The PDK used here is ASAP7 with modified .lib files: the timing, capacitance and power values were changed, while the .lef, .gds and wire RC files are unchanged. All results below are for the modified .lib, and differ from what the original PDK gives.

===== src/rtl/neuron_integrator.sv =====
// Time-multiplexed leaky integrate-and-fire membrane integrator with a one-deep result register.
// Optional MEMBRANE_SATURATE_EN clamps the membrane sum instead of wrapping it.
module neuron_integrator #(
  parameter int unsigned N_STAGE   = 6,
  parameter int unsigned N_NEURONS = 8
) (
  input  logic                    clk,
  input  logic                    reset,
  input  logic                    clear,
  input  logic [2:0]              shift,
  input  logic [N_STAGE:0]        threshold,
  input  logic                    in_valid,
  output logic                    in_ready,
  input  logic [N_STAGE+1:0]      in_current,
  output logic                    out_valid,
  input  logic                    out_ready,
  output logic                    out_spike,
  output logic [N_STAGE+1:0]      out_u,
  output logic [((N_NEURONS > 1) ? $clog2(N_NEURONS) : 1)-1:0] out_index,
  output logic                    out_last
);

  localparam int unsigned W  = N_STAGE + 2;
  localparam int unsigned TW = N_STAGE + 1;
  localparam int unsigned IW = (N_NEURONS > 1) ? $clog2(N_NEURONS) : 1;

  logic signed [W-1:0] mem_q [N_NEURONS];
  logic [IW-1:0]       idx_q;

  logic                accept;
  logic                idx_last;
  logic signed [W-1:0] u_cur;
  logic signed [W-1:0] decay;
  logic signed [W-1:0] d;
  logic signed [W-1:0] cur;
  logic signed [W:0]   s_wide;
  logic signed [W-1:0] s;
  logic signed [W:0]   s_ext;
  logic signed [W:0]   thr_ext;
  logic                spike;
  logic signed [W-1:0] u_new;

  // Only one result may be outstanding; a consumed result frees the slot in the same cycle.
  assign in_ready = !out_valid || out_ready;
  assign accept   = in_valid && in_ready;
  assign idx_last = (idx_q == IW'(N_NEURONS - 1));

  // Decay, integrate, fire and reset-by-subtraction for the neuron at idx_q.
  always_comb begin
    u_cur   = mem_q[idx_q];
    decay   = u_cur >>> shift;
    d       = (shift == 3'd0) ? u_cur : u_cur - decay;
    cur     = $signed(in_current);
    s_wide  = {d[W-1], d} + {cur[W-1], cur};
`ifdef MEMBRANE_SATURATE_EN
    if (s_wide[W] != s_wide[W-1]) begin
      s = s_wide[W] ? {1'b1, {(W-1){1'b0}}} : {1'b0, {(W-1){1'b1}}};
    end else begin
      s = s_wide[W-1:0];
    end
`else
    s = s_wide[W-1:0];
`endif
    s_ext   = {s[W-1], s};
    thr_ext = {2'b00, threshold};
    spike   = !s[W-1] && (s_ext >= thr_ext);
    // s >= threshold >= 0 when spiking, so the subtraction cannot leave the W-bit range
    u_new   = spike ? (s - $signed({1'b0, threshold})) : s;
  end

  always_ff @(posedge clk or posedge reset) begin
    if (reset) begin
      for (int i = 0; i < int'(N_NEURONS); i++) mem_q[i] <= '0;
      idx_q     <= '0;
      out_valid <= 1'b0;
      out_spike <= 1'b0;
      out_u     <= '0;
      out_index <= '0;
      out_last  <= 1'b0;
    end else if (clear) begin
      // A simultaneous accept is dropped: clear wins.
      for (int i = 0; i < int'(N_NEURONS); i++) mem_q[i] <= '0;
      idx_q     <= '0;
      out_valid <= 1'b0;
    end else if (accept) begin
      mem_q[idx_q] <= u_new;
      out_u        <= u_new;
      out_spike    <= spike;
      out_index    <= idx_q;
      out_last     <= idx_last;
      out_valid    <= 1'b1;
      idx_q        <= idx_last ? '0 : idx_q + IW'(1);
    end else if (out_ready) begin
      out_valid <= 1'b0;
    end
  end

  logic unused_tw;
  assign unused_tw = (TW == 0);

endmodule


===== config.mk =====
export PLATFORM = asap7
export DESIGN_NAME = neuron_integrator
export DESIGN_NICKNAME = d
export VERILOG_FILES = /design/src/rtl/neuron_integrator.sv
export SDC_FILE = /design/constraint.sdc
export NUM_CORES = 1
export LEC_CHECK = 0
export ABC_AREA = 1
export BUFFER_PORTS_ARGS = -buffer_cell BUFx2_ASAP7_75t_R
export CORE_MARGIN = 3
export CORE_UTILIZATION = 56
export CORNER = TC
export CTS_CLUSTER_SIZE = 16
export DETAILED_ROUTE_END_ITERATION = 8
export PLACE_DENSITY = 0.79
export SLEW_MARGIN = 30
export SYNTH_ARGS = -nofsm -noshare
export SYNTH_HDL_FRONTEND = slang
export SYNTH_SLANG_ARGS = --single-unit
export TC_NLDM_LIB_FILES = /design/modified/asap7sc7p5t_AO_RVT_TT_nldm_211120.lib /design/modified/asap7sc7p5t_INVBUF_RVT_TT_nldm_220122.lib /design/modified/asap7sc7p5t_OA_RVT_TT_nldm_211120.lib /design/modified/asap7sc7p5t_SIMPLE_RVT_TT_nldm_211120.lib /design/modified/asap7sc7p5t_SEQ_RVT_TT_nldm_220123.lib

===== constraint.sdc =====
# times in ps, capacitances in fF
create_clock -name clk -period 580 [get_ports clk]
set_input_delay 116 -clock clk [delete_from_list [all_inputs] [get_ports clk]]
set_output_delay 116 -clock clk [all_outputs]
set_load 10 [all_outputs]

===== asap7_excerpts/config.mk =====
# From asap7/config.mk (excerpt)
# A value set with ?= is a default, which the design's own settings replace.
export DONT_USE_CELLS          = *x1p*_ASAP7* *xp*_ASAP7*
export DONT_USE_CELLS          += SDF* ICG*
export IO_PLACER_H             ?= M4
export IO_PLACER_V             ?= M5
export PLACE_DENSITY ?= 0.60
export MIN_ROUTING_LAYER       ?= M2
export MIN_CLK_ROUTING_LAYER   ?= M4
export MAX_ROUTING_LAYER       ?= M7

===== asap7_excerpts/tech.lef =====
# From asap7/lef/asap7_tech_1x_201209.lef (excerpt)
LAYER M1
  TYPE ROUTING ;
  DIRECTION VERTICAL ;
  PITCH 0.036 ;
  WIDTH 0.018 ;
END M1
LAYER M2
  TYPE ROUTING ;
  DIRECTION HORIZONTAL ;
  WIDTH 0.018 ;
  PITCH 0.045 0.036 ;
END M2
LAYER M3
  TYPE ROUTING ;
  DIRECTION VERTICAL ;
  PITCH 0.036 ;
  WIDTH 0.018 ;
END M3
LAYER M4
  TYPE ROUTING ;
  DIRECTION HORIZONTAL ;
  PITCH 0.048 ;
  WIDTH 0.024 ;
END M4
LAYER M5
  TYPE ROUTING ;
  DIRECTION VERTICAL ;
  PITCH 0.048 ;
  WIDTH 0.024 ;
END M5
LAYER M6
  TYPE ROUTING ;
  DIRECTION HORIZONTAL ;
  PITCH 0.064 ;
  WIDTH 0.032 ;
END M6
LAYER M7
  TYPE ROUTING ;
  DIRECTION VERTICAL ;
  PITCH 0.064 ;
  WIDTH 0.032 ;
  TYPE ROUTING ;
  DIRECTION VERTICAL ;
END M7
# From asap7/lef/asap7sc7p5t_28_R_1x_220121a.lef (excerpt)
SITE asap7sc7p5t
  CLASS CORE ;
  SIZE 0.054 BY 0.270 ;
END asap7sc7p5t

===== asap7_excerpts/setRC.tcl =====
# From asap7/setRC.tcl (excerpt)
# Resistance in kohm and capacitance in fF, per um of wire. Final timing uses extracted values instead.
set_layer_rc -layer M2 -resistance 4.62311E-02 -capacitance 1.84542E-01
set_layer_rc -layer M3 -resistance 3.63251E-02 -capacitance 1.53955E-01
set_layer_rc -layer M4 -resistance 2.03083E-02 -capacitance 1.89434E-01
set_layer_rc -layer M5 -resistance 1.93005E-02 -capacitance 1.71593E-01
set_layer_rc -layer M6 -resistance 1.18619E-02 -capacitance 1.76146E-01
set_layer_rc -layer M7 -resistance 1.25311E-02 -capacitance 1.47030E-01
set_wire_rc -signal -resistance 3.23151E-02 -capacitance 1.73323E-01
set_wire_rc -clock -resistance 5.13971E-02 -capacitance 1.44549E-01

===== asap7_excerpts/modified/cells.lib =====
/* modified .lib (not the original values) */
/* Excerpt of the modified library that the flow read. It holds, for a selection of cell families,
   the type with the most total area after synthesis of run 1. It also covers part of the worst
   setup path after layout of run 1. Delay tables are given for some arcs of that path, cut to the
   rows and columns near its slews and loads. Of an arc's conditions, only those that set its delay
   on the path are kept. Further tables are examples, with their first few index points only. Units
   and nominal conditions, the same in each file, are given once. Everything else is left out. */
/* /design/modified/asap7sc7p5t_AO_RVT_TT_nldm_211120.lib (modified) */
library (asap7sc7p5t_AO_RVT_TT_nldm_211120) {
  delay_model : table_lookup;
  capacitive_load_unit (1,ff);
  leakage_power_unit : "1pW";
  time_unit : "1ps";
  voltage_unit : "1V";
  nom_voltage : 0.7;
  lu_table_template (delay_template_7x7_x1) {
    variable_1 : input_net_transition;
    variable_2 : total_output_net_capacitance;
  }
  cell (AO21x1_ASAP7_75t_R) {
    area : 0.08748;
    leakage_power () {
      value : 152.88;
    }
    pin (Y) {
      direction : output;
      function : "(A1 * A2) + (B)";
    }
    pin (A1) {
      direction : input;
      capacitance : 0.478181;
    }
    pin (A2) {
      direction : input;
      capacitance : 0.490217;
    }
    pin (B) {
      direction : input;
      capacitance : 0.490834;
    }
  }
  cell (AOI21x1_ASAP7_75t_R) {
    area : 0.11664;
    pin (Y) {
      direction : output;
      function : "(!A1 * !B) + (!A2 * !B)";
      timing () {
        related_pin : "A2";
        timing_sense : negative_unate;
        timing_type : combinational;
        cell_rise (delay_template_7x7_x1) {
          index_1 ("5, 10");
          index_2 ("0.72, 1.44");
          values ( \
            "9.22806, 11.7743", \
            "10.4622, 13.0398" \
          );
        }
      }
    }
    pin (A1) {
      direction : input;
      capacitance : 0.956767;
    }
    pin (A2) {
      direction : input;
      capacitance : 0.828429;
    }
    pin (B) {
      direction : input;
      capacitance : 0.975558;
    }
  }
}
/* /design/modified/asap7sc7p5t_INVBUF_RVT_TT_nldm_220122.lib (modified) */
library (asap7sc7p5t_INVBUF_RVT_TT_nldm_211120) {
  lu_table_template (delay_template_7x7_x1) {
    variable_1 : input_net_transition;
    variable_2 : total_output_net_capacitance;
  }
  cell (BUFx2_ASAP7_75t_R) {
    area : 0.0729;
    leakage_power () {
      value : 147.34;
    }
    pin (Y) {
      direction : output;
      function : "A";
    }
    pin (A) {
      direction : input;
      capacitance : 0.42208;
    }
  }
  cell (BUFx3_ASAP7_75t_R) {
    area : 0.08748;
    pin (Y) {
      direction : output;
      function : "A";
      timing () {
        related_pin : "A";
        timing_sense : positive_unate;
        timing_type : combinational;
        cell_fall (delay_template_7x7_x1) {
          index_1 ("10, 20, 40");
          index_2 ("2.88, 5.76");
          values ( \
            "21.5947, 25.5398", \
            "25.4482, 29.3714", \
            "32.0855, 36.1388" \
          );
        }
      }
    }
    pin (A) {
      direction : input;
      capacitance : 0.497376;
    }
  }
  cell (INVx1_ASAP7_75t_R) {
    area : 0.04374;
    leakage_power () {
      value : 80.3193;
    }
    pin (Y) {
      direction : output;
      function : "!A";
      timing () {
        related_pin : "A";
        timing_sense : negative_unate;
        timing_type : combinational;
        cell_rise (delay_template_7x7_x1) {
          index_1 ("10, 20, 40");
          index_2 ("0.72, 1.44");
          values ( \
            "6.08955, 8.13113", \
            "8.11524, 10.688", \
            "10.9829, 14.489" \
          );
        }
      }
    }
    pin (A) {
      direction : input;
      capacitance : 0.68812;
    }
  }
}
/* /design/modified/asap7sc7p5t_OA_RVT_TT_nldm_211120.lib (modified) */
library (asap7sc7p5t_OA_RVT_TT_nldm_211120) {
  lu_table_template (delay_template_7x7_x1) {
    variable_1 : input_net_transition;
    variable_2 : total_output_net_capacitance;
  }
  power_lut_template (power_template_7x7_x1) {
    variable_1 : input_transition_time;
    variable_2 : total_output_net_capacitance;
  }
  cell (OAI21x1_ASAP7_75t_R) {
    area : 0.11664;
    leakage_power () {
      value : 155.494;
    }
    pin (Y) {
      direction : output;
      function : "(!A1 * !A2) + (!B)";
      timing () {
        related_pin : "A2";
        timing_sense : negative_unate;
        timing_type : combinational;
        cell_fall (delay_template_7x7_x1) {
          index_1 ("10, 20, 40");
          index_2 ("0.72, 1.44, 2.88, 5.76");
          values ( \
            "6.13075, 7.54279, 10.3241, 15.8198", \
            "7.4498, 9.04373, 11.9611, 17.4564", \
            "9.42161, 11.3471, 14.7236, 20.7034" \
          );
        }
      }
      internal_power () {
        related_pin : "B";
        when : "(!A1 * A2)";
        rise_power (power_template_7x7_x1) {
          index_1 ("5, 10");
          index_2 ("0.72, 1.44, 2.88");
          values ( \
            "0.442021, 0.446768, 0.454397", \
            "0.429146, 0.437744, 0.440869" \
          );
        }
      }
    }
    pin (A1) {
      direction : input;
      capacitance : 0.856548;
    }
    pin (A2) {
      direction : input;
      capacitance : 0.733423;
    }
    pin (B) {
      direction : input;
      capacitance : 0.963031;
    }
  }
}
/* /design/modified/asap7sc7p5t_SIMPLE_RVT_TT_nldm_211120.lib (modified) */
library (asap7sc7p5t_SIMPLE_RVT_TT_nldm_211120) {
  lu_table_template (delay_template_7x7_x1) {
    variable_1 : input_net_transition;
    variable_2 : total_output_net_capacitance;
  }
  power_lut_template (power_template_7x7_x1) {
    variable_1 : input_transition_time;
    variable_2 : total_output_net_capacitance;
  }
  cell (AND2x2_ASAP7_75t_R) {
    area : 0.08748;
    leakage_power () {
      value : 296.576;
    }
    pin (Y) {
      direction : output;
      function : "(A * B)";
      timing () {
        related_pin : "A";
        timing_sense : positive_unate;
        timing_type : combinational;
        cell_rise (delay_template_7x7_x1) {
          index_1 ("5, 10, 20");
          index_2 ("1.44, 2.88, 5.76");
          values ( \
            "17.6594, 20.9158, 26.5735", \
            "18.7602, 22.0068, 27.6863", \
            "20.8582, 24.0992, 29.7642" \
          );
        }
      }
    }
    pin (A) {
      direction : input;
      capacitance : 0.410827;
    }
    pin (B) {
      direction : input;
      capacitance : 0.447374;
    }
  }
  cell (FAx1_ASAP7_75t_R) {
    area : 0.20412;
    leakage_power () {
      value : 369.209;
    }
    pin (CON) {
      direction : output;
      function : "(!A * !B) + (!A * !CI) + (!B * !CI)";
    }
    pin (SN) {
      direction : output;
      function : "(A * B * !CI) + (A * !B * CI) + (!A * B * CI) + (!A * !B * !CI)";
      timing () {
        related_pin : "CON";
        timing_sense : negative_unate;
        timing_type : combinational_fall;
        when : "(A * B * !CI)";
        cell_fall (delay_template_7x7_x1) {
          index_1 ("40, 80, 160");
          index_2 ("0.72, 1.44, 2.88");
          values ( \
            "16.6408, 21.0889, 28.2215", \
            "21.6774, 27.799, 37.3586", \
            "28.037, 36.3634, 49.7089" \
          );
        }
      }
    }
    pin (A) {
      direction : input;
      capacitance : 1.71734;
    }
    pin (B) {
      direction : input;
      capacitance : 1.87691;
    }
    pin (CI) {
      direction : input;
      capacitance : 1.40479;
    }
  }
  cell (NAND2x1_ASAP7_75t_R) {
    area : 0.08748;
    leakage_power () {
      value : 92.1479;
    }
    pin (Y) {
      direction : output;
      function : "(!A) + (!B)";
      internal_power () {
        related_pin : "B";
        rise_power (power_template_7x7_x1) {
          index_1 ("5, 10");
          index_2 ("0.72, 1.44");
          values ( \
            "0.273392, 0.284267", \
            "0.262636, 0.271157" \
          );
        }
      }
    }
    pin (A) {
      direction : input;
      capacitance : 0.910968;
    }
    pin (B) {
      direction : input;
      capacitance : 0.911105;
    }
  }
  cell (NAND3x2_ASAP7_75t_R) {
    area : 0.2916;
    pin (Y) {
      direction : output;
      function : "(!A) + (!B) + (!C)";
      timing () {
        related_pin : "A";
        timing_sense : negative_unate;
        timing_type : combinational;
        cell_fall (delay_template_7x7_x1) {
          index_1 ("20, 40, 80");
          index_2 ("5.76, 11.52");
          values ( \
            "11.062, 16.0702", \
            "14.1485, 19.8916", \
            "17.9165, 25.5628" \
          );
        }
      }
    }
    pin (A) {
      direction : input;
      capacitance : 2.43233;
    }
    pin (B) {
      direction : input;
      capacitance : 2.37762;
    }
    pin (C) {
      direction : input;
      capacitance : 2.1939;
    }
  }
  cell (NOR2x1_ASAP7_75t_R) {
    area : 0.08748;
    leakage_power () {
      value : 117.35;
    }
    pin (Y) {
      direction : output;
      function : "(!A * !B)";
    }
    pin (A) {
      direction : input;
      capacitance : 0.901224;
    }
    pin (B) {
      direction : input;
      capacitance : 0.915462;
    }
  }
  cell (NOR2x2_ASAP7_75t_R) {
    area : 0.1458;
    pin (Y) {
      direction : output;
      function : "(!A * !B)";
      timing () {
        related_pin : "A";
        timing_sense : negative_unate;
        timing_type : combinational;
        cell_fall (delay_template_7x7_x1) {
          index_1 ("10, 20");
          index_2 ("1.44, 2.88");
          values ( \
            "10.2387, 12.6478", \
            "13.3148, 16.0975" \
          );
        }
      }
    }
    pin (A) {
      direction : input;
      capacitance : 1.73771;
    }
    pin (B) {
      direction : input;
      capacitance : 1.84575;
    }
  }
  cell (OR2x2_ASAP7_75t_R) {
    area : 0.08748;
    leakage_power () {
      value : 283.852;
    }
    pin (Y) {
      direction : output;
      function : "(A) + (B)";
      timing () {
        related_pin : "A";
        timing_sense : positive_unate;
        timing_type : combinational;
        cell_rise (delay_template_7x7_x1) {
          index_1 ("5, 10");
          index_2 ("1.44, 2.88, 5.76");
          values ( \
            "14.9521, 17.6785, 22.5557", \
            "16.3778, 19.117, 23.9965" \
          );
        }
      }
    }
    pin (A) {
      direction : input;
      capacitance : 0.450978;
    }
    pin (B) {
      direction : input;
      capacitance : 0.46348;
    }
  }
  cell (TIEHIx1_ASAP7_75t_R) {
    area : 0.04374;
    leakage_power () {
      value : 1.85012;
    }
    pin (H) {
      direction : output;
      function : "1";
    }
  }
  cell (XOR2x2_ASAP7_75t_R) {
    area : 0.16038;
    leakage_power () {
      value : 277.582;
    }
    pin (Y) {
      direction : output;
      function : "(A * !B) + (!A * B)";
      timing () {
        related_pin : "A";
        timing_sense : positive_unate;
        timing_type : combinational;
        when : "!B";
        cell_rise (delay_template_7x7_x1) {
          index_1 ("5, 10, 20");
          index_2 ("1.44, 2.88, 5.76");
          values ( \
            "14.3343, 16.7654, 20.9318", \
            "15.085, 17.5144, 21.6807", \
            "16.4769, 18.8949, 23.0467" \
          );
        }
      }
    }
    pin (A) {
      direction : input;
      capacitance : 0.782711;
    }
    pin (B) {
      direction : input;
      capacitance : 0.826226;
    }
  }
}
/* /design/modified/asap7sc7p5t_SEQ_RVT_TT_nldm_220123.lib (modified) */
library (asap7sc7p5t_SEQ_RVT_TT_nldm_220123) {
  lu_table_template (delay_template_7x7) {
    variable_1 : input_net_transition;
    variable_2 : total_output_net_capacitance;
  }
  power_lut_template (passive_power_template_7x1) {
    variable_1 : input_transition_time;
  }
  cell (DFFASRHQNx1_ASAP7_75t_R) {
    area : 0.37908;
    leakage_power () {
      value : 464.574;
    }
    pin (QN) {
      direction : output;
      function : "IQN";
      timing () {
        related_pin : "CLK";
        timing_sense : non_unate;
        timing_type : rising_edge;
        cell_fall (delay_template_7x7) {
          index_1 ("10, 20, 40");
          index_2 ("2.88, 5.76, 11.52");
          values ( \
            "50.3301, 60.1334, 75.9156", \
            "52.7835, 62.5885, 78.3721", \
            "56.9209, 66.7289, 82.5236" \
          );
        }
      }
    }
    pin (CLK) {
      direction : input;
      capacitance : 0.435125;
      internal_power () {
        when : "(!D * !RESETN * !SETN * !QN)";
        rise_power (passive_power_template_7x1) {
          index_1 ("5, 10, 20");
          values ( \
            "0.448584, 0.443701, 0.435503" \
          );
        }
      }
    }
    pin (D) {
      direction : input;
      capacitance : 0.527978;
    }
    pin (RESETN) {
      direction : input;
      capacitance : 0.695403;
    }
    pin (SETN) {
      direction : input;
      capacitance : 1.01468;
    }
    ff (IQN,IQNN) {
      clear : "!SETN";
      clocked_on : "CLK";
      next_state : "!D";
      preset : "!RESETN";
    }
  }
}

(results with the modified .lib)
# Yosys cells after proc, flatten, opt, wreduce, memory -nomap -nowiden
# Cells that the tools add are included.
[word_totals] ff_bits=81 input_bits=23 out_inout_bits=15 wordCells=51
[op_classes] addsub=4 order_cmp=3 eq_ne=1 shift=1 n_mux=16 bitwise=2 n_reduce_logical=10
[op_table] operator="two-way mux 64 bit" n=2
[op_table] operator="bitwise mux 64 bit" n=1
[op_table] operator="two-way mux 8 bit" n=5
[op_table] operator="binary-select mux 8 bit (select 3 bit)" n=1
[op_table] operator="demux 8 bit (select 3 bit)" n=1
[op_table] operator="subtractor 8 bit" n=2
[op_table] operator="two-way mux 3 bit" n=3
[op_table] operator="adder 8 bit" n=1
[op_table] operator="greater-or-equal comparator 8 bit" n=1
[op_table] operator=">>> shifter 8 x 3 -> 8 bit" n=1
[op_table] operator="greater-or-equal comparator 4 bit (second input constant)" n=1
[op_table] operator="less-than comparator 4 x 1 -> 1 bit (second input constant)" n=1
[op_table] operator="NOT 3 -> 4 bit" n=1
[op_table] operator="adder 3 x 1 -> 3 bit (second input constant)" n=1
[op_table] operator="== test 3 bit (second input constant)" n=1
[op_table] operator="logical AND 1 bit" n=3
[op_table] operator="zero test 3 bit" n=1
[op_table] operator="two-way mux 1 bit" n=3
[op_table] operator="nonzero test 3 bit" n=1
[op_table] operator="zero test 1 bit" n=2
[op_table] operator="AND reduction 2 bit" n=1
[op_table] operator="nonzero test 2 bit" n=1
[op_table] operator="logical OR 1 bit" n=1
[op_table] operator="NOT 1 bit" n=1

# Depth between registers and ports, before layout
# Gate-level depths: netlist of run 1.
[logic_depth] depth_word=14 mapped_depth=36 ltp_nobuf=36

# Worst setup path before layout of run 1
# No wires, ideal clock.
[synth_path] kind="input port to flip-flop" start="input shift[0]" end="register mem_q[3] (netlist name)" setup_time_ps=15.6 arrival_ps=636.8 t_required_ps=564.4 slack_ps=-72.4 path_stages=26 path_buffers=1 cell_sequence="BUFx2 > INVx1 > NAND3x1 > NAND3x1 > OAI21x1 > OR2x2 > NAND2x1 > INVx1 > NAND2x1 > INVx1 > FAx1 > INVx1 > FAx1 > NAND2x1 > OA21x2 > FAx1 > FAx1 > NOR2x1 > NOR2x1 > AOI21x1 > OAI21x1 > NAND2x2 > NAND2x2 > NAND2x2 > NAND3x2 > OAI21x1"
[synth_between] elab_chain_len=10 elab_cells_between_ends=13 cone_classes="add/sub (3); order compare (1); shift (1); mux (5); reduce/logical (3)"
[synth_rtl] item="from (decl)" line_no="10" source="input logic [2:0] shift,"
[synth_rtl] item=">>> shifter 8 x 3 -> 8 bit" line_no="51" source="decay = u_cur >>> shift;"
[synth_rtl] item="subtractor 8 bit" line_no="52" source="d = (shift == 3'd0) ? u_cur : u_cur - decay;"
[synth_rtl] item="two-way mux 8 bit (*)" line_no="52"
[synth_rtl] item="adder 8 bit (*)" line_no="54" source="s_wide = {d[W-1], d} + {cur[W-1], cur};"
[synth_rtl] item="greater-or-equal comparator 8 bit or zero test 1 bit (tied branches)" line_no="66" source="spike = !s[W-1] && (s_ext >= thr_ext);"
[synth_rtl] item="logical AND 1 bit" line_no="66"
[synth_rtl] item="two-way mux 8 bit (*)" line_no="68" source="u_new = spike ? (s - $signed({1'b0, threshold})) : s;"
[synth_rtl] item="bitwise mux 64 bit (*)" line_no="86" source="mem_q[idx_q] <= u_new;"
[synth_rtl] item="two-way mux 64 bit (*)" line_no="85" source="end else if (accept) begin"
[synth_rtl] item="two-way mux 64 bit (*)" line_no="80" source="end else if (clear) begin"
[synth_rtl] item="to (signal, indexed assignment)" line_no="86"
[synth_rtl] item="to (decl)" line_no="27" source="logic signed [W-1:0] mem_q [N_NEURONS];"
# Mark *: on every way between the ends. The rest lies on a longest branch, timed or not. The select of a mux whose other input is x is not followed.
# A chain may end at the register's enable or synchronous reset.

# Final worst setup path of run 1
[layout_path] start="register idx_q[1]" end="register mem_q[20] (netlist name)"
[layout_between] elab_chain_len=14 elab_cells_between_ends=21 cone_classes="add/sub (3); order compare (3); shift (1); mux (10); bitwise (1); reduce/logical (3)"
[layout_rtl] item="from (decl)" line_no="28" source="logic [IW-1:0] idx_q;"
[layout_rtl] item="from (signal assigned)" line_no="92" source="idx_q <= idx_last ? '0 : idx_q + IW'(1);"
[layout_rtl] item="NOT 3 -> 4 bit (implied by the code) (*)" line_no="50, 86"
[layout_rtl] item="binary-select mux 8 bit (select 3 bit)" line_no="50" source="u_cur = mem_q[idx_q];"
[layout_rtl] item="two-way mux 8 bit (implied by the code) (2 in a row)" line_no="50"
[layout_rtl] item=">>> shifter 8 x 3 -> 8 bit" line_no="51"
[layout_rtl] item="subtractor 8 bit" line_no="52"
[layout_rtl] item="two-way mux 8 bit" line_no="52"
[layout_rtl] item="adder 8 bit" line_no="54"
[layout_rtl] item="greater-or-equal comparator 8 bit or zero test 1 bit (tied branches)" line_no="66"
[layout_rtl] item="logical AND 1 bit" line_no="66"
[layout_rtl] item="two-way mux 8 bit" line_no="68"
[layout_rtl] item="bitwise mux 64 bit (*)" line_no="86"
[layout_rtl] item="two-way mux 64 bit (*)" line_no="85"
[layout_rtl] item="two-way mux 64 bit (*)" line_no="80"
# Marked as above.

# The excerpt's cells in the synthesized netlist of run 1
[synth_cells_by_type] lib_cell="DFFASRHQNx1" n=81 total_area_um2=30.705
[synth_cells_by_type] lib_cell="NAND2x1" n=141 total_area_um2=12.335
[synth_cells_by_type] lib_cell="OAI21x1" n=99 total_area_um2=11.547
[synth_cells_by_type] lib_cell="INVx1" n=131 total_area_um2=5.730
[synth_cells_by_type] lib_cell="AO21x1" n=22 total_area_um2=1.925
[synth_cells_by_type] lib_cell="NAND3x2" n=6 total_area_um2=1.750
[synth_cells_by_type] lib_cell="FAx1" n=8 total_area_um2=1.633
[synth_cells_by_type] lib_cell="BUFx2" n=22 total_area_um2=1.604
[synth_cells_by_type] lib_cell="XOR2x2" n=10 total_area_um2=1.604
[synth_cells_by_type] lib_cell="AOI21x1" n=9 total_area_um2=1.050
[synth_cells_by_type] lib_cell="NOR2x1" n=8 total_area_um2=0.700
[synth_cells_by_type] lib_cell="OR2x2" n=8 total_area_um2=0.700
[synth_cells_by_type] lib_cell="AND2x2" n=7 total_area_um2=0.612
[synth_cells_by_type] lib_cell="BUFx3" n=1 total_area_um2=0.087
[synth_cells_by_type] lib_cell="TIEHIx1" n=1 total_area_um2=0.044
[synth_cells_by_type] lib_cell="types not in the excerpt (18)" n=126 total_area_um2=18.881
[synth_cells_by_type] lib_cell="all cells" n=680 total_area_um2=90.906

# Cell delays on the worst setup path of the routed design of run 1
# Loads are pin plus wire capacitance. Wire resistance can move a delay away from a plain table lookup.
[layout_path_start] kind="flip-flop to flip-flop" launch_clock_arrival_ps=64.1
[layout_arcs] lib_cell="DFFASRHQNx1" arc="CLK to QN" edge_in_out="rise to fall" input_wire_delay_ps=0.0 input_transition_ps=25.7 load_fF=4.72 arc_delay_ps=59.8 t_out_ps=123.9
[layout_arcs] lib_cell="BUFx6f" arc="A to Y" edge_in_out="fall to fall" input_wire_delay_ps=0.6 input_transition_ps=39.0 load_fF=3.72 arc_delay_ps=28.9 t_out_ps=153.4
[layout_arcs] lib_cell="NAND2x2" arc="A to Y" edge_in_out="fall to rise" input_wire_delay_ps=0.4 input_transition_ps=10.7 load_fF=2.10 arc_delay_ps=8.3 t_out_ps=162.1
[layout_arcs] lib_cell="INVx2" arc="A to Y" edge_in_out="rise to fall" input_wire_delay_ps=0.1 input_transition_ps=9.8 load_fF=2.08 arc_delay_ps=5.8 t_out_ps=167.9
[layout_arcs] lib_cell="AO22x1" arc="B1 to Y" edge_in_out="fall to fall" input_wire_delay_ps=0.3 input_transition_ps=6.8 load_fF=0.58 arc_delay_ps=22.1 t_out_ps=190.4
[layout_arcs] lib_cell="AO221x1" arc="C to Y" edge_in_out="fall to fall" input_wire_delay_ps=0.0 input_transition_ps=9.1 load_fF=0.74 arc_delay_ps=27.4 t_out_ps=217.8
[layout_arcs] lib_cell="INVx1" arc="A to Y" edge_in_out="fall to rise" input_wire_delay_ps=0.1 input_transition_ps=11.0 load_fF=0.50 arc_delay_ps=5.6 t_out_ps=223.5
[layout_arcs] lib_cell="OA21x2" arc="A1 to Y" edge_in_out="rise to rise" input_wire_delay_ps=0.0 input_transition_ps=5.7 load_fF=2.63 arc_delay_ps=16.0 t_out_ps=239.6
[layout_arcs] lib_cell="NAND2x1" arc="B to Y" edge_in_out="rise to fall" input_wire_delay_ps=0.6 input_transition_ps=13.3 load_fF=0.99 arc_delay_ps=5.9 t_out_ps=246.1
[layout_arcs] lib_cell="AOI21x1" arc="A2 to Y" edge_in_out="fall to rise" input_wire_delay_ps=0.1 input_transition_ps=6.7 load_fF=0.81 arc_delay_ps=9.9 t_out_ps=256.2
[layout_arcs] lib_cell="OAI21x1" arc="A2 to Y" edge_in_out="rise to fall" input_wire_delay_ps=0.0 input_transition_ps=19.2 load_fF=0.98 arc_delay_ps=7.9 t_out_ps=264.1
[layout_arcs] lib_cell="NAND2x1" arc="B to Y" edge_in_out="fall to rise" input_wire_delay_ps=0.1 input_transition_ps=10.7 load_fF=1.26 arc_delay_ps=7.7 t_out_ps=271.9
[layout_arcs] lib_cell="[11 not listed]"
[layout_arcs] lib_cell="FAx1" arc="CON to SN" edge_in_out="rise to fall" input_wire_delay_ps=0.0 input_transition_ps=42.8 load_fF=0.62 arc_delay_ps=16.3 t_out_ps=476.9
[layout_arcs] lib_cell="BUFx3" arc="A to Y" edge_in_out="fall to fall" input_wire_delay_ps=0.1 input_transition_ps=27.2 load_fF=3.11 arc_delay_ps=27.9 t_out_ps=504.9
[layout_arcs] lib_cell="NAND2x1" arc="B to Y" edge_in_out="fall to rise" input_wire_delay_ps=0.6 input_transition_ps=13.3 load_fF=1.08 arc_delay_ps=7.8 t_out_ps=513.2
[layout_arcs] lib_cell="OA211x2" arc="C to Y" edge_in_out="rise to rise" input_wire_delay_ps=0.1 input_transition_ps=10.1 load_fF=1.85 arc_delay_ps=19.7 t_out_ps=533.0
[layout_arcs] lib_cell="NOR2x2" arc="A to Y" edge_in_out="rise to fall" input_wire_delay_ps=0.2 input_transition_ps=11.3 load_fF=1.59 arc_delay_ps=10.9 t_out_ps=544.1
[layout_arcs] lib_cell="AOI21x1" arc="B to Y" edge_in_out="fall to rise" input_wire_delay_ps=0.1 input_transition_ps=12.8 load_fF=0.82 arc_delay_ps=11.7 t_out_ps=555.9
[layout_arcs] lib_cell="OAI21x1" arc="A2 to Y" edge_in_out="rise to fall" input_wire_delay_ps=0.1 input_transition_ps=13.7 load_fF=2.55 arc_delay_ps=10.2 t_out_ps=566.1
[layout_arcs] lib_cell="NAND2x2" arc="A to Y" edge_in_out="fall to rise" input_wire_delay_ps=0.3 input_transition_ps=14.6 load_fF=7.42 arc_delay_ps=15.4 t_out_ps=581.8
[layout_arcs] lib_cell="NAND2x2" arc="A to Y" edge_in_out="rise to fall" input_wire_delay_ps=0.8 input_transition_ps=25.1 load_fF=10.85 arc_delay_ps=14.7 t_out_ps=597.3
[layout_arcs] lib_cell="NAND2x2" arc="A to Y" edge_in_out="fall to rise" input_wire_delay_ps=2.3 input_transition_ps=27.9 load_fF=5.77 arc_delay_ps=16.5 t_out_ps=616.2
[layout_arcs] lib_cell="NAND3x2" arc="A to Y" edge_in_out="rise to fall" input_wire_delay_ps=0.3 input_transition_ps=21.6 load_fF=6.94 arc_delay_ps=11.7 t_out_ps=628.1
[layout_arcs] lib_cell="OAI21x1" arc="A1 to Y" edge_in_out="fall to rise" input_wire_delay_ps=2.0 input_transition_ps=24.4 load_fF=0.60 arc_delay_ps=10.4 t_out_ps=640.5
[layout_path_end] arrival_ps=640.5 t_required_ps=630.6 slack_ps=-9.9

(results with the modified .lib)
==> flow_summary.ini, run 1 <==
[grt]
overflow = 0
grt_max_degree = 25
grt_first_pass_wirelength_um = 3190
grtUsageTotal_pct = 7.05
grt_pass1_vias = 6166

[worst_setup_path]
start_kind = flip-flop
path_common_cell = NAND2x1
crit_required_ps = 631
path_max_fanout = 7
cp_slowest_cell = DFFASRHQNx1
end_kind = flip-flop
cpPeakStageDelay_ps = 60
crit_arrival_ps = 641
crit_type = reg -> reg

[placed_design]
dp_cells = 944
hpwl_um = 1550
numPortBuffers = 37
gp_congestion = 0.574
place_ws_ps = -44.4

[sta]
fin_skew_ps = 4.51
setup_viol = 57
tightest_slew_ps = 202
fin_crit_ps = 590
setup_tns_ps = -353
slew_headroom_pct = 36.9
period_share_pct = 102
rsz0062_at_grt = yes
fmax_ghz = 1.70
hold_viol = 0
setup_ws_ps = -9.91
drv_slew = 0

[synthesis]
synthSimpleGateAreaFrac_pct = 30.5
synth_cell_types = 33
syn_avg_cell_area_sq_um = 0.134
yosysWarnings = 1
ys.flop_type = DFFASRHQNx1
synth_compound_area_share_pct = 21.1
synthArstFlopShare_pct = 100
syn_area_sq_um = 90.9
ys_ff_latch = 81
synth-xor-area-share_pct = 2.50
synth_fa_ha_area_share_pct = 1.80
synth_comb_area_leader = simple AND/OR/NAND/NOR gates
yosysSeqAreaShare_pct = 33.8
netlist_instances = 680

[drt]
drt_iter0_drc = 125
drt-wirelength-per-cell_um = 2.09
wl_um = 2040
dr_wl_m4_um = 245
drt-m2-wl_um = 673
num_vias = 6505
first_pass_iters = 5
detail-route-antenna-nets = 0
drc = 0
via_per_inst = 6.69
m3WireLength_um = 1060

[pwr]
vdd_drop_max_mv = 6.14
total_power_mw = 1.51
p_per_area_nw_per_um2 = 13800
p_int_mw = 0.856
p_leak_nw = 96.9
p_comb_share_pct = 74.5
switching_share_pct = 43.3
p_clk_share_pct = 8.3
seqPwrFrac_pct = 17.2
p_sw_mw = 0.654

[floorplanning]
rows = 46
dieArea_sq_um = 351
core_sq_um = 158
io_pins = 38
die_w_um = 18.7
start_util_pct = 57.7
die_y_um = 18.7

[cells_and_area]
areaGrowthSynthToFinish_pct = 20.5
fin_cells = 973
layout_commonest_cell = NAND2x1
layout.nets = 907
final_util_pct = 69.5
final_layout_size_suffix_gt1_share_pct = 25.1
antenna_cells = 0
final_cell_mix = NAND2x1 (139), INVx1 (125), OAI21x1 (100)

[cts]
cts_inserted_buffers = 9
cts.clk_slew.worst_paths_ps = 26
root_buffer = BUFx4
cts_buffer_depth = 2
hold_buffers = 0
clk_latency_ps = 65
cts_tree = done
clock_sinks = 81
cts_max_level = 3

[worst_hold_path]
hp-class = reg -> reg

[flow_run]
maxCapViolCount = 0

[status]
violations = setup timing
outcome = finished with violations
metrics by stage:
| step | instance area [sq um] | hold slack, ps |
|---|---|---|
| after floorplan | 94.6 | 37.6 |
| after global placement | 104 | 38.8 |
| after detailed placement | 105 | 38.9 |
| after CTS | 109 | 38.5 |
| after global routing | 110 | 39.5 |
| final | 110 | 38.4 |
per-layer routing:
layer / share of wire [%] / track usage (%)
M4: 12 / 1.55
M3: 52 / 15.2
M5: 2.5 / 1.35
M2: 33 / 15.7
M7: 0 / 0
M6: 0 / 0
kinds of logic (layout without fill, tap and decap cells):
kind of cell	count (synthesis)	after routing
DFF	81	81
buffers and inverters	166	284
other	1	81
AOI/OAI and AO/OA	166	167
xor gates and xnor gates	14	14
adders and majority gates	8	8
and+or+nand+nor	244	246
critical path: cells and delay by family (launching register included):
family / cells / cell delay, ps
fa+ha+maj: 4 / 139
simple gates: 11 / 117
flops: 1 / 60
compound gates: 10 / 152
buf+inv: 7 / 98
registers in the layout, summed over array words and instances (netlist names):
signal	cells
out_spike	1
out_index	3
out_u	8
mem_q	64
idx_q	3
out_valid	1
out_last	1
cells in the mapped netlist, types with 2 or more instances:
library cell,instances,area [sq um]
OAI21x1,99,11.5
NAND2x2,11,1.60
NOR2x1,8,0.700
FAx1,8,1.63
BUFx12f,5,1.31
OA21x2,7,0.714
OAI22x1,12,1.75
DFFASRHQNx1,81,30.7
INVx2,3,0.175
NAND2x1,141,12.3
INVx1,131,5.73
AO21x1,22,1.92
XNOR2x2,2,0.321
BUFx2,22,1.60
AO32x1,7,0.816
AO221x1,3,0.437
AND2x2,7,0.612
OR2x2,8,0.700
XOR2x1,2,0.350
NAND3x2,6,1.75
AO22x1,5,0.656
NAND3x1,62,9.94
AOI21x1,9,1.05
XOR2x2,10,1.60
cell type report:
class | instances | area (sq um)
multi-input combinational | 435 | 52.1
fill | 731 | 48.0
sequential | 81 | 30.7
timing repair buffer | 133 | 12.4
inverter | 135 | 6.09
tie | 81 | 3.54
tap | 92 | 2.68
clock buffer | 13 | 1.78
clock inverter | 3 | 0.204
power by group through the flow:
| stage | Sequential [mW] | Combinational (mW) | Clock (mW) |
|---|---|---|---|
| 3_3_place_gp | 0.265 | 0.993 | 0 |
| 5_1_grt | 0.260 | 1.17 | 0.131 |
| 2_1_floorplan | 0.264 | 0.775 | 0 |
| 4_1_cts | 0.259 | 1.11 | 0.126 |
| 6_report | 0.259 | 1.12 | 0.126 |
| 3_5_place_dp | 0.266 | 1.00 | 0 |
worst paths after layout:
path                                       from                     to  slack [ps]  cells after the start
min                        out_u[7]$_DFFE_PP0P_   out_u[7]$_DFFE_PP0P_          38                      1
max reg2reg                idx_q[1]$_DFFE_PP0P_  mem_q[20]$_DFFE_PP0P_         -10                     32
min in group asynchronous                 reset   out_u[5]$_DFFE_PP0P_          63                      2
max in group asynchronous                 reset  mem_q[35]$_DFFE_PP0P_         400                      5
min reg2reg                out_u[7]$_DFFE_PP0P_   out_u[7]$_DFFE_PP0P_          38                      1
max                        idx_q[1]$_DFFE_PP0P_  mem_q[20]$_DFFE_PP0P_         -10                     32
timing repair:
| item | 4_1_cts | 5_1_grt |
|---|---|---|
| resized for setup | 10 | 3 |
| setup buffers | 7 | 3 |
| gates cloned | 2 | 1 |
| endpoints found under the setup margin | 65 | 73 |
| pin swaps | 19 | 11 |
Note: power is estimated with default switching activity, not from simulation.
==> run 2, diff against run 1 <==
--- a/config.mk
+++ b/config.mk
@@ -5,7 +5,6 @@
 export SDC_FILE = /design/constraint.sdc
 export NUM_CORES = 1
 export LEC_CHECK = 0
-export ABC_AREA = 1
 export BUFFER_PORTS_ARGS = -buffer_cell BUFx2_ASAP7_75t_R
 export CORE_MARGIN = 3
 export CORE_UTILIZATION = 56
(results with the modified .lib)
==> run 2 against run 1 <==
  * The flow still finishes with violations (setup timing)
  * Combinational power is 18% higher
  * Largest cell class unchanged
  * Fmax fell by 14%
  * Critical path depth decreased by 1
==> flow_summary.ini, run 2 <==
[cts]
clock_sinks = 81
cts_buffer_depth = 2
cts.clk_slew.worst_paths_ps = 24
root_buffer = BUFx4
clk_latency_ps = 67
cts_inserted_buffers = 9
cts_tree = done
hold_buffers = 0
cts_max_level = 3

[sta]
fmax_ghz = 1.46
rsz0062_at_grt = yes
setup_viol = 73
hold_viol = 0
period_share_pct = 118
fin_crit_ps = 684
fin_skew_ps = 4.50
setup_ws_ps = -104
drv_slew = 0
tightest_slew_ps = 118
slew_headroom_pct = 63.3

[synthesis]
yosysSeqAreaShare_pct = 31.3
netlist_instances = 757
synth_area_leaders = DFFASRHQNx1 (31%), AND2x2 (6.4%), AO221x1 (5.9%)
yosysWarnings = 1
synth_common_cells = INVx1 (88), DFFASRHQNx1 (81), AND2x2 (72)
syn_avg_cell_area_sq_um = 0.129
synthMostInstantiatedCell = INVx1
ys_ff_latch = 81
ys.flop_type = DFFASRHQNx1
syn_area_sq_um = 98.0
synth_cell_types = 43
yosysTopAreaCell = DFFASRHQNx1
yosysTopAreaCellShare_pct = 31.3
synthArstFlopShare_pct = 100

[pwr]
p_leak_nw = 142
vdd_drop_max_mv = 7.24
p_per_area_nw_per_um2 = 13900
total_power_mw = 1.67

[floorplanning]
core_sq_um = 171
die_y_um = 19.2
start_util_pct = 57.4
io_pins = 38
die_w_um = 19.2
rows = 48
dieArea_sq_um = 370

[drt]
wl_um = 2630
drc = 0
drt_iter0_drc = 252
num_vias = 8451
m3WireLength_um = 1400
via_per_inst = 7.79
dr_wl_m4_um = 384
drt-wirelength-per-cell_um = 2.42
detail-route-antenna-nets = 0
routed.top_layer = M6
drt-m2-wl_um = 794
first_pass_iters = 6

[grt]
grtUsageTotal_pct = 8.48
grt_first_pass_wirelength_um = 4060
overflow = 0
grt_pass1_vias = 7627
grt_max_degree = 36

[placed_design]
numPortBuffers = 37
gp_congestion = 0.588
place_ws_ps = -129
dp_cells = 1040
hpwl_um = 1970

[cells_and_area]
final_layout_size_suffix_gt1_share_pct = 42.2
layout_commonest_cell = BUFx3
fin_cells = 1085
nFillCells = 799
reg_top3 = mem_q x64, out_u x8
largest_register_ffs = 64
final_cell_mix = BUFx3 (163), INVx1 (86), DFFASRHQNx1 (81), TIEHIx1 (81), AND2x2 (65)
areaGrowthSynthToFinish_pct = 22.0
regMostFlops = mem_q
layout.nets = 1016
antenna_cells = 0

[flow_run]
maxCapViolCount = 0

[worst_setup_path]
path_common_cell = INVx1
rr_worst_depth = 31
worst_r2r_startpoint = idx_q[1]$_DFFE_PP0P_
cpPeakStageDelay_ps = 64
crit_arrival_ps = 746
regToRegEndpoint = mem_q[3]$_DFFE_PP0P_
start_kind = flip-flop
worst-path-buf-inv = 9
path_max_fanout = 20
cp_top_family = compound AO/OA/AOI/OAI gates
crit_type = reg -> reg
reg2reg_slack_ps = -104
crit_required_ps = 642
end_kind = flip-flop
cp_slowest_cell = DFFASRHQNx1

[status]
violations = setup timing
outcome = finished with violations

[worst_hold_path]
worstHoldPathCells = 1
hp-start = out_u[6]$_DFFE_PP0P_
hp-class = reg -> reg
hold_path_end = out_u[6]$_DFFE_PP0P_
==> run 2: worst max path at each step <==
stage                     slack [ps]  cells past startpoint            startpoint               endpoint
final                           -104                     31  idx_q[1]$_DFFE_PP0P_   mem_q[3]$_DFFE_PP0P_
after global routing            -121                     31  idx_q[1]$_DFFE_PP0P_  mem_q[19]$_DFFE_PP0P_
after CTS                        -92                     27  idx_q[1]$_DFFE_PP0P_   mem_q[3]$_DFFE_PP0P_
after detailed placement        -129                     28  idx_q[1]$_DFFE_PP0P_  mem_q[51]$_DFFE_PP0P_
after global placement          -117                     26              shift[0]  mem_q[51]$_DFFE_PP0P_
after floorplan                 -132                     31  idx_q[1]$_DFFE_PP0P_  mem_q[43]$_DFFE_PP0P_
==> run 2: layer usage <==
metal / GRT usage (%) / vias to the layer above
M7: 0 / -
M6: 0 / 0
M5: 1.58 / 2
M4: 2.52 / 51
M3: 18.5 / 834
M2: 18.2 / 4539
M1: - / 3025
==> run 2: what timing repair did <==
item,4_1_cts,5_1_grt
hold endpoints to repair,0,0
setup endpoints to repair,73,73
pin swaps,18,10
gates cloned,10,1
gates resized for setup,31,5
setup buffers,18,4
==> run 2: cell type report <==
cell class / instances / area (sq um) / share of cell area [%]
Timing Repair Buffer: 226 / 21.2 / 17.7
Multi-Input combinational cell: 496 / 56.0 / 46.8
Sequential cell: 81 / 30.7 / 25.7
Clock buffer: 11 / 1.14 / 0.951
Tap cell: 96 / 2.80 / 2.34
Inverter: 90 / 4.02 / 3.36
Clock inverter: 4 / 0.233 / 0.195
Tie cell: 81 / 3.54 / 2.96
==> run 2: cells by family after synthesis <==
group           count (synthesis)  share of synthesized area, %
simple gates                  237                          22.2
compound gates                214                          27.2
buf+inv                       184                          12.7
flops                          81                          31.3
fa+ha+maj                      23                          3.67
xor+xnor                       17                          2.80
other cells                     1                        0.0446
==> run 2: stage by stage <==
stage / instance area [sq um] / utilization [%] / hold slack [ps] / TNS (ps)
after floorplan: 102 / - / 36.3 / -8173
after global placement: 114 / 66.6 / 39.2 / -7399
after detailed placement: 114 / 66.9 / 40.7 / -8261
after CTS: 119 / 69.8 / 39.8 / -5888
after global routing: 120 / 70.0 / 41.0 / -8044
final: 120 / 70.0 / 40.1 / -6788
==> run 2: power by group <==
part           switching [mW]  internal (mW)
Sequential             0.0130          0.234
Combinational           0.635          0.687
Clock                  0.0522         0.0438
Total                   0.701          0.965
